**config.mk**
```make
export PLATFORM = ihp-sg13g2
export DESIGN_NAME = enc_dec_seq_ctrl
export DESIGN_NICKNAME = d
export VERILOG_FILES = /design/src/rtl/enc_dec_seq_ctrl.sv
export SDC_FILE = /design/constraint.sdc
export NUM_CORES = 1
export LEC_CHECK = 0
export BUFFER_PORTS_ARGS = -buffer_cell sg13g2_buf_2
export CAP_MARGIN = 20
export CORE_AREA = 20 20 83 86
export DETAILED_ROUTE_END_ITERATION = 12
export DIE_AREA = 0 0 103 106
export MAX_ROUTING_LAYER = Metal4
export PLACE_DENSITY = 0.6
export SYNTH_ARGS = -nofsm -noshare
export SYNTH_HDL_FRONTEND = slang
export SYNTH_SLANG_ARGS = --single-unit
```
**constraint.sdc**
```tcl
create_clock -name clk -period 2.8 [get_ports clk]
set_input_delay 0.28 -clock clk [delete_from_list [all_inputs] [get_ports clk]]
set_output_delay 0.28 -clock clk [all_outputs]
set_load 0.01 [all_outputs]
```
**src/rtl/enc_dec_seq_ctrl.sv**
```systemverilog
// enc_dec_seq_ctrl
//   Sequencer for the encoder/decoder datapath. A start strobe latches the
//   operating mode and codeword width, then the block handshakes with the
//   encoder and/or decoder engines, guarding each wait with a timeout.
//   Completion is reported as one-cycle op_done/op_err pulses plus sticky
//   status bits.
//
// Ports
//   clk, rst            clock (rising edge), asynchronous active-high reset
//   start, mode, cw_sel operation request, mode (00 enc, 01 dec, 10 full
//                       channel) and codeword width select (00/01/10 = 8/16/32)
//   enc_go / enc_done   encoder request level / completion strobe
//   dec_go / dec_done   decoder request level / completion strobe
//   dec_src, noise_en   decoder input from encoder output, noise XOR enable
//   cw_len              active codeword width, 0 when idle
//   busy                operation in progress
//   op_done, op_err     one-cycle completion / abort pulses
//   err_sticky, overrun last operation aborted / start seen while busy
//
// State | meaning
// ------+-----------------------------------------------------------
// IDLE  | waiting for start
// ENC   | encoder running, enc_go high, timeout armed
// DEC   | decoder running, dec_go high, timeout armed
// DONE  | one-cycle op_done pulse
// ERR   | one-cycle op_err pulse, err_sticky set on exit

module enc_dec_seq_ctrl #(
    parameter int TIMEOUT = 16,
    parameter int CNT_W   = 5
) (
    input  logic       clk,
    input  logic       rst,
    input  logic       start,
    input  logic [1:0] mode,
    input  logic [1:0] cw_sel,
    output logic       enc_go,
    input  logic       enc_done,
    output logic       dec_go,
    input  logic       dec_done,
    output logic       dec_src,
    output logic       noise_en,
    output logic [5:0] cw_len,
    output logic       busy,
    output logic       op_done,
    output logic       op_err,
    output logic       err_sticky,
    output logic       overrun
);

    typedef enum logic [2:0] {
        S_IDLE = 3'd0,
        S_ENC  = 3'd1,
        S_DEC  = 3'd2,
        S_DONE = 3'd3,
        S_ERR  = 3'd4
    } state_t;

    localparam logic [1:0]       MODE_ENC  = 2'b00;
    localparam logic [1:0]       MODE_DEC  = 2'b01;
    localparam logic [1:0]       MODE_FULL = 2'b10;
    localparam logic [CNT_W-1:0] TO_LOAD   = CNT_W'(TIMEOUT - 1);

    state_t           state_q, state_d;
    logic [CNT_W-1:0] cnt_q, cnt_d;
    logic [1:0]       mode_q, mode_d;
    logic [1:0]       cw_sel_q, cw_sel_d;
    logic             err_sticky_q, err_sticky_d;
    logic             overrun_q, overrun_d;

    always_ff @(posedge clk or posedge rst) begin
        if (rst) begin
            state_q      <= S_IDLE;
            cnt_q        <= '0;
            mode_q       <= 2'b00;
            cw_sel_q     <= 2'b00;
            err_sticky_q <= 1'b0;
            overrun_q    <= 1'b0;
        end else begin
            state_q      <= state_d;
            cnt_q        <= cnt_d;
            mode_q       <= mode_d;
            cw_sel_q     <= cw_sel_d;
            err_sticky_q <= err_sticky_d;
            overrun_q    <= overrun_d;
        end
    end

    // The timeout counter counts down from TIMEOUT-1; reaching zero without
    // a done strobe aborts. A done on that same final cycle still completes.
    always_comb begin
        state_d      = state_q;
        cnt_d        = cnt_q;
        mode_d       = mode_q;
        cw_sel_d     = cw_sel_q;
        err_sticky_d = err_sticky_q;
        overrun_d    = overrun_q;

        case (state_q)
            S_IDLE: begin
                if (start) begin
                    mode_d       = mode;
                    cw_sel_d     = cw_sel;
                    err_sticky_d = 1'b0;
                    overrun_d    = 1'b0;
                    cnt_d        = TO_LOAD;
                    if (mode == 2'b11 || cw_sel == 2'b11) begin
                        state_d = S_ERR;
                        cnt_d   = '0;
                    end else if (mode == MODE_DEC) begin
                        state_d = S_DEC;
                    end else begin
                        state_d = S_ENC;
                    end
                end
            end
            S_ENC: begin
                if (enc_done) begin
                    if (mode_q == MODE_FULL) begin
                        state_d = S_DEC;
                        cnt_d   = TO_LOAD;
                    end else begin
                        state_d = S_DONE;
                        cnt_d   = '0;
                    end
                end else if (cnt_q == '0) begin
                    state_d = S_ERR;
                end else begin
                    cnt_d = cnt_q - CNT_W'(1);
                end
            end
            S_DEC: begin
                if (dec_done) begin
                    state_d = S_DONE;
                    cnt_d   = '0;
                end else if (cnt_q == '0) begin
                    state_d = S_ERR;
                end else begin
                    cnt_d = cnt_q - CNT_W'(1);
                end
            end
            S_DONE: begin
                state_d = S_IDLE;
            end
            S_ERR: begin
                err_sticky_d = 1'b1;
                state_d      = S_IDLE;
            end
            default: begin
                state_d = S_IDLE;
                cnt_d   = '0;
            end
        endcase

        if (start && state_q != S_IDLE) begin
            overrun_d = 1'b1;
        end
    end

    // All outputs decode from registered state, so reset clears them at once.
    always_comb begin
        enc_go   = (state_q == S_ENC);
        dec_go   = (state_q == S_DEC);
        dec_src  = (state_q == S_DEC) && (mode_q == MODE_FULL);
        noise_en = (state_q == S_DEC) && (mode_q == MODE_FULL);
        busy     = (state_q != S_IDLE);
        op_done  = (state_q == S_DONE);
        op_err   = (state_q == S_ERR);
        cw_len   = 6'd0;
        if (state_q != S_IDLE) begin
            case (cw_sel_q)
                2'b00:   cw_len = 6'd8;
                2'b01:   cw_len = 6'd16;
                2'b10:   cw_len = 6'd32;
                default: cw_len = 6'd0;
            endcase
        end
    end

    assign err_sticky = err_sticky_q;
    assign overrun    = overrun_q;

endmodule

```
==> results of run 1 <==
area by class of cell:
type | instances | area (sq um)
repair buffers | 21 | 189
clock buffers | 3 | 27.2
flip-flops and latches | 14 | 686
tie cells | 3 | 21.8
inverters | 6 | 32.7
fillers | 241 | 2100
multi-input cells | 71 | 713
cells by family after synthesis:
group                  share of synthesized area [%]
buffers and inverters                           4.20
other                                          0.495
and+or+nand+nor                                 27.9
DFF                                             46.7
muxes                                           4.95
AOI/OAI and AO/OA                               15.7
how the worst max path moves through the flow:
stage,from,end,slack (ns)
2_1_floorplan,state_q[1]$_DFFE_PP0P_,noise_en,1.71
3_3_place_gp,state_q[1]$_DFFE_PP0P_,cnt_q[2]$_DFFE_PP0P_,1.62
3_5_place_dp,dec_done,cnt_q[2]$_DFFE_PP0P_,1.64
4_1_cts,state_q[1]$_DFFE_PP0P_,dec_src,1.47
5_1_grt,state_q[1]$_DFFE_PP0P_,noise_en,1.36
6_report,state_q[1]$_DFFE_PP0P_,dec_src,1.48
per-stage QoR:
stage / setup slack [ns] / std cells / utilization, % / total power (uW) / hold WS (ns)
floorplan: 1.71 / 98 / - / 673 / 0.265
global placement: 1.62 / 115 / 43.5 / 780 / 0.276
detailed placement: 1.64 / 115 / 43.5 / 780 / 0.281
CTS: 1.47 / 118 / 44.2 / 838 / 0.264
global route: 1.36 / 118 / 44.2 / 888 / 0.255
finish: 1.48 / 118 / 44.2 / 829 / 0.265
sequential cells by signal, indices dropped and copies added (netlist names):
signal,flops
cw_sel_q,2
mode_q,2
cnt_q,5
overrun,1
state_q,3
err_sticky,1
worst max-delay path: stages, from the launching register on:
cell      delay [ns]
dfrbpq_1        0.27
nor2b_2         0.16
nor2b_1         0.19
and2_1          0.14
buf_2           0.09
cell usage after synthesis:
cell | instances | area [sq um]
dfrbpq_1 | 14 | 686
and2_1 | 9 | 81.6
a21oi_1 | 8 | 72.6
nor2_1 | 7 | 50.8
nor2b_1 | 7 | 63.5
a22oi_1 | 6 | 65.1
inv_1 | 6 | 32.7
o21ai_1 | 6 | 54.4
nor3_1 | 5 | 45.4
buf_1 | 4 | 29.0
mux2_1 | 4 | 72.6
nand2_1 | 4 | 29.0
nand2b_1 | 4 | 36.3
a21o_1 | 3 | 38.1
nand3b_1 | 2 | 25.4
nor2b_2 | 2 | 25.4
and3_1 | 1 | 12.7
nor3_2 | 1 | 16.3
or2_1 | 1 | 9.07
or4_1 | 1 | 14.5
tielo | 1 | 7.26
power by group through the flow:
stage	sequential (uW)	clock (uW)	combinational, uW
6_report	440	61.3	328
5_1_grt	450	68.6	369
3_3_place_gp	447	0	333
2_1_floorplan	438	0	236
3_5_place_dp	449	0	331
4_1_cts	442	62.5	334
routing by layer:
layer	GRT usage [%]	up-vias
Metal3	6.06	2
Metal5	-	-
Metal1	-	378
Metal4	0	0
Metal2	9.29	297
==> run metrics, run 1 <==
Ys Warns 1; Hold Path Sink overrun$_DFFE_PP0P_; Max clock buf depth 2; clock sinks 14; most frequent cells in the layout buf_2, dfrbpq_1, and2_1, a21oi_1; Seq cells post-synth 14; share of cells above drive strength 1 22.0%; max_slew headroom 88.9%; die area 10,900 sq um; Worst-Skew Late Latency 0.18 ns; Metal3 WL post-DR 1300 microns; Cell Int Power 574 uW; Routed Antenna Nets 0; vias in the first global route 745; HPWL after detailed placement 2210 microns; routed wire length 2690 microns; Port Buffers 20; CTS tree done; Synth Area per Inst 15.3 sq um; Ports 24; FF-to-FF End cnt_q[2]$_DFFE_PP0P_; LEAKAGE 0.137 uW; CTS H-tree depth 1; core box area 3770 sq um; drt wl/cell 22.8 microns; top routing layer in use Metal4; vias per cell 5.74; critical path type flop to output pin; pin count of the biggest net entering global routing 9; routed wl Metal4 17 microns; Post-CTS Setup Inserts 0; initial antenna violation count 0; area of the mapped netlist 1470 sq um; Data arrival, critical path 1.04 ns; crit end category output pin; global placer's final weighted congestion 0.622; Clk pwr share 7.4%; Worst Hold Depth 2; DIE HEIGHT 106 microns; max-slew violations 0; max-fanout violation count 0; post-layout min period 1.32 ns; post-CTS sizing 0; Well-Tap Cells 0; Netlist cell types 21; P_sw 255 uW; commonest non-fill, non-tap cell in the layout buf_2; maximum VDD drop 0.00200 V; Metal2 Wirelength 1370 microns; clock skew 0.000313 ns; maxcap violations 0; DRC 0; Seq pwr share 53.1%; CTS Root Cell buf_2; Mapped Cells 96; Setup TNS 0 ns; RSZ-0062 raised after global routing false; Worst Tran Pin Value 0.279 ns; Critical Path RT 2.52 ns; # diodes 0; pwr dens 497 nW/um^2; Critical R2R Launch state_q[1]$_DFFE_PP0P_; period utilisation layout 47.0%; status finished clean; cts bufs inserted 3; gr usage total 5.22%; # setup viols final 0; Seq/Total Area, Yosys 46.7%; Tightest Hold Check Type input port to flop; Logic pwr share 39.5%; first-pass GRT wire length 4360 microns; grt ovf 0; drt first pass iters 4; Cell Rows 16; fin area 1670 sq um; nets 129; Hold Vio Cnt, Final 0; area delta synth->final 13.7%; R2R depth 5; Clock transition at path regs 0.08 ns; Fmax achieved 0.760 GHz; Sw Ratio 30.8%; CP startpoint kind flop; hold_buf cts 0; hold_sp start; worst-path maximum fanout 8; r2r setup slk 1.61 ns; Initial Util 38.9%; die width 103 microns; vias 677; DRT iter0 DRCs 27; Area after DPL 1640 sq um
Note: power is estimated with default switching activity, not from simulation.
==> run 2, diff against run 1 <==
PLACE_DENSITY = 0.63   (was 0.6)
clock period = 1.2 ns   (was 2.8 ns; I/O delays follow)
==> run 2 against run 1 <==
  * Utilization increased by 1.1 points
  * Routed wire length up 3.9%
  * Flip-flop and latch count unchanged
  * Largest cell class unchanged
  * Sequential share of layout area down 0.68 points
  * Sequential power rose by 140%
  * Via count up 8.6%
  * Global-route usage up 0.18 points
  * Cell count grew 4.2%
  * First-iteration DRC count is 63% higher
==> run metrics, run 2 (synthesized netlist as in run 1, its figures left out) <==
status finished clean; Routed Antenna Nets 0; post-layout min period 1.11 ns; Hold Vio Cnt, Final 0; grt ovf 0; biggest regs cnt_q (5), state_q (3); vias per cell 5.98; FF-to-FF End cnt_q[3]$_DFFE_PP0P_; Worst-Skew Late Latency 0.18 ns; Well-Tap Cells 0; routed wl Metal4 41 microns; RSZ-0062 raised after global routing true; CP startpoint kind flop; hold_sp start; clock sinks 14; Data arrival, critical path 0.99 ns; Ports 24; crit end category output pin; period utilisation layout 92.4%; DRC 0; vias in the first global route 750; pin count of the biggest net entering global routing 9; pwr dens 1160 nW/um^2; drt wl/cell 22.7 microns; LEAKAGE 0.136 uW; Reg with most FFs cnt_q; Max clock buf depth 2; routed wire length 2800 microns; max FFs per register 5; die area 10,900 sq um; Pwr Total 1980 uW; placed cells 120; clock skew 0.00156 ns; first-pass GRT wire length 4530 microns; Metal2 Wirelength 1450 microns; max-slew violations 0; Critical Path RT 1.08 ns; critical path type flop to output pin; worst slack at placement 0.162 ns; Cell Rows 16; DIE HEIGHT 106 microns; max_slew headroom 92.5%; r2r setup slk 0.17 ns; Worst Hold Depth 2; Critical Path Source state_q[1]$_DFFE_PP0P_; maxcap violations 0; maximum VDD drop 0.00833 V; Non-Filler Instances 123; nets 134; die width 103 microns; CTS Root Cell buf_2; # diodes 0; max-fanout violation count 0; Port Buffers 20; CTS H-tree depth 1; Clock transition at path regs 0.08 ns; drt first pass iters 4; Worst Tran Pin Value 0.188 ns; commonest non-fill, non-tap cell in the layout buf_2; vias 735; Hold Path Sink overrun$_DFFE_PP0P_; worst setup margin 0.0908 ns; cts bufs inserted 3; global placer's final weighted congestion 0.601; HPWL after detailed placement 2260 microns; Initial Util 38.9%; worst-path maximum fanout 8; area delta synth->final 16.6%; core box area 3770 sq um; CTS tree done; gr usage total 5.40%; initial antenna violation count 0; most frequent cells in the layout buf_2, dfrbpq_1, and2_1, a21oi_1; # setup viols final 0; Tightest Hold Check Type input port to flop; Fmax achieved 0.902 GHz; DRT iter0 DRCs 44; R2R depth 6; Post-CTS Setup Inserts 0; Setup TNS 0 ns; Critical R2R Launch state_q[1]$_DFFE_PP0P_; share of cells above drive strength 1 23.6%; Metal3 WL post-DR 1310 microns; Final Core Density 45.3%
[run 2: changes by cell type in the layout (fill, tap and decap cells not counted), sizes merged]
cell	previous run	this run
buf	24	29
[run 2: how the worst max path moves through the flow]
stage	to	slack, ns
floorplan	cnt_q[2]$_DFFE_PP0P_	0.15
global placement	cnt_q[3]$_DFFE_PP0P_	0.16
detailed placement	cnt_q[3]$_DFFE_PP0P_	0.16
CTS	dec_src	0.01
global route	dec_src	-0.01
finish	noise_en	0.09
[run 2: worst max-delay path, cell delays in order, from the launching register on]
cell,delay (ns)
dfrbpq_2,0.25
nor2b_2,0.14
nor2b_1,0.19
and2_1,0.14
buf_2,0.09
[run 2: layout make-up]
class | instances | area, sq um
multi-input cells | 71 | 713
tie cells | 3 | 21.8
clock buffers | 3 | 27.2
inverters | 6 | 32.7
flip-flops and latches | 14 | 691
repair buffers | 26 | 225
fillers | 239 | 2060
[run 2: what timing repair did]
action | 4_1_cts | 5_1_grt
endpoints found under the setup margin | 0 | 3
resized for setup | 0 | 3
hold endpoints to repair | 0 | 0
hold buffers | 0 | 0
[run 2: through the flow]
stage / instance area, sq um / hold slack (ns)
floorplan: 1480 / 0.192
CTS: 1710 / 0.101
detailed placement: 1680 / 0.279
global route: 1710 / 0.0981
finish: 1710 / 0.109
global placement: 1680 / 0.283
[run 2: layer usage]
layer   track usage, %  vias to the layer above  part of all wire [%]
Metal3            5.83                        6                    47
Metal2            10.2                      341                    52
Metal4               0                        0                   1.5
Metal5               -                        -                     0
Metal1               -                      388                     -
[run 2: power by group]
part           internal, uW  switching (uW)  total (uW)
registers               919             119        1040
clock network          50.6            94.6         145
logic                   398             402         800
total                  1370             616        1980
==> run 3, diff against run 2 <==
HOLD_SLACK_MARGIN = 0.15   (was unset)
SKIP_LAST_GASP = 1   (was unset)
==> run 3 against run 2 <==
  * Sequential share of layout area shrank 2.0 points
  * Register-to-register slack got worse by 0.04 ns
  * Global-route usage up 0.26 points
  * Routed wire length is 4.3% higher
  * Clock power about the same
  * Critical path depth unchanged
  * Hold slack gained 0.073 ns
  * Non-clock buffer count rose by 5
  * Die area stayed put
  * Sequential power hardly changed
  * Count of clock-buffer cells in the layout unchanged
  * Fmax hardly changed
  * Critical path type unchanged
==> run metrics, run 3 (synthesized netlist as in run 1, its figures left out) <==
status finished clean; DRC 0; Area after DPL 1680 sq um; vias in the first global route 775; RSZ-0062 raised after global routing true; top routing layer in use Metal4; CTS tree done; post-layout min period 1.11 ns; die area 10,900 sq um; Fmax achieved 0.902 GHz; FILL cells 234; Port Buffers 20; most frequent cells in the layout buf_2, dfrbpq_1, and2_1, a21oi_1; share of cells above drive strength 1 21.1%; DIE HEIGHT 106 microns; drt wl/cell 22.8 microns; biggest regs cnt_q (5), state_q (3); # diodes 0; period utilisation layout 92.4%; gr usage total 5.66%; clock sinks 14; Routed Antenna Nets 0; LEAKAGE 0.133 uW; Hold Vio Cnt, Final 0; crit end category output pin; commonest non-fill, non-tap cell in the layout buf_2; flip-flop and latch area 688 sq um; core box area 3770 sq um; Tightest Hold Check Type input port to flop; area delta synth->final 21.9%; Post-CTS Setup Inserts 0; nets 139; worst-path maximum fanout 8; HPWL after detailed placement 2260 microns; Ports 24; Well-Tap Cells 0; Clock transition at path regs 0.08 ns; max-slew violations 0; Data arrival, critical path 0.99 ns; first-pass GRT wire length 4710 microns; Max clock buf depth 2; max_slew headroom 92.3%; vias 760; area occupied by multi-input gates 713 sq um; max FFs per register 5; maxcap violations 0; cts bufs inserted 3; grt ovf 0; maximum VDD drop 0.00832 V; vias per cell 5.94; Metal2 Wirelength 1540 microns; Cell Rows 16; critical path type flop to output pin; CTS H-tree depth 1; Critical Path RT 1.08 ns; CP startpoint kind flop; Setup TNS 0 ns; Worst-Skew Late Latency 0.18 ns; max-fanout violation count 0; pin count of the biggest net entering global routing 9; CTS Root Cell buf_2; # setup viols final 0; pwr dens 1120 nW/um^2; Initial Util 38.9%; clock skew 0.00244 ns; DRT iter0 DRCs 50; initial antenna violation count 0; routed wire length 2910 microns; fin area 1790 sq um; drt first pass iters 4; Reg with most FFs cnt_q; global placer's final weighted congestion 0.601; Worst Tran Pin Value 0.193 ns; die width 103 microns; Metal3 WL post-DR 1320 microns; WHS 0.182 ns; routed wl Metal4 54 microns
-- run 3: cell count changes in the layout (fill, tap and decap cells not counted) --
| cell | delta |
|---|---|
| dlygate4sd3_1 | +5 |
| dfrbpq_1 | +2 |
| dfrbpq_2 | -2 |
-- run 3: through the flow --
step / setup slack, ns / utilization (%) / instances / total power [uW]
final: 0.0916 / 47.4 / 128 / 2000
after global routing: -0.0139 / 47.4 / 128 / 2140
after CTS: 0.0147 / 47.4 / 128 / 2000
after detailed placement: 0.162 / 44.5 / 120 / 1850
after global placement: 0.157 / 44.5 / 120 / 1840
after floorplan: 0.152 / - / 98 / 1570
-- run 3: critical path, stage by stage, from the launching register on --
cell	delay, ns
dfrbpq_2	0.25
nor2b_2	0.14
nor2b_1	0.19
and2_1	0.14
buf_2	0.09
-- run 3: metal layers --
layer | vias up | track usage (%)
Metal3 | 12 | 5.86
Metal4 | 0 | 0
Metal1 | 398 | -
Metal5 | - | -
Metal2 | 350 | 11.0
-- run 3: cell type report --
cell class | instances | area share, %
tie cells | 3 | 1.22
multi-input cells | 71 | 39.9
clock buffers | 3 | 1.52
inverters | 6 | 1.83
flip-flops and latches | 14 | 38.4
repair buffers | 31 | 17.1
-- run 3: path summary, 6_finish.rpt --
path / cells past startpoint / from / slack (ns) / end
min reg2reg: 1 / cnt_q[4]$_DFFE_PP0P_ / 0.30 / cnt_q[4]$_DFFE_PP0P_
max reg2reg: 6 / state_q[0]$_DFFE_PP0P_ / 0.13 / cnt_q[3]$_DFFE_PP0P_
max in group asynchronous: 3 / rst / 0.73 / state_q[2]$_DFFE_PP0P_
min in group asynchronous: 2 / rst / 0.26 / mode_q[1]$_DFFE_PP0P_
max: 4 / state_q[1]$_DFFE_PP0P_ / 0.09 / noise_en
min: 3 / dec_done / 0.18 / state_q[0]$_DFFE_PP0P_
-- run 3: repair_timing --
action,CTS,global route
resized for setup,0,1
endpoints found under the setup margin,0,3
hold buffers,5,0
endpoints found under the hold margin,5,0
-- run 3: report_power, final --
group	internal, uW	switching (uW)
combinational	406	410
sequential	913	121
clock	50.6	95.4
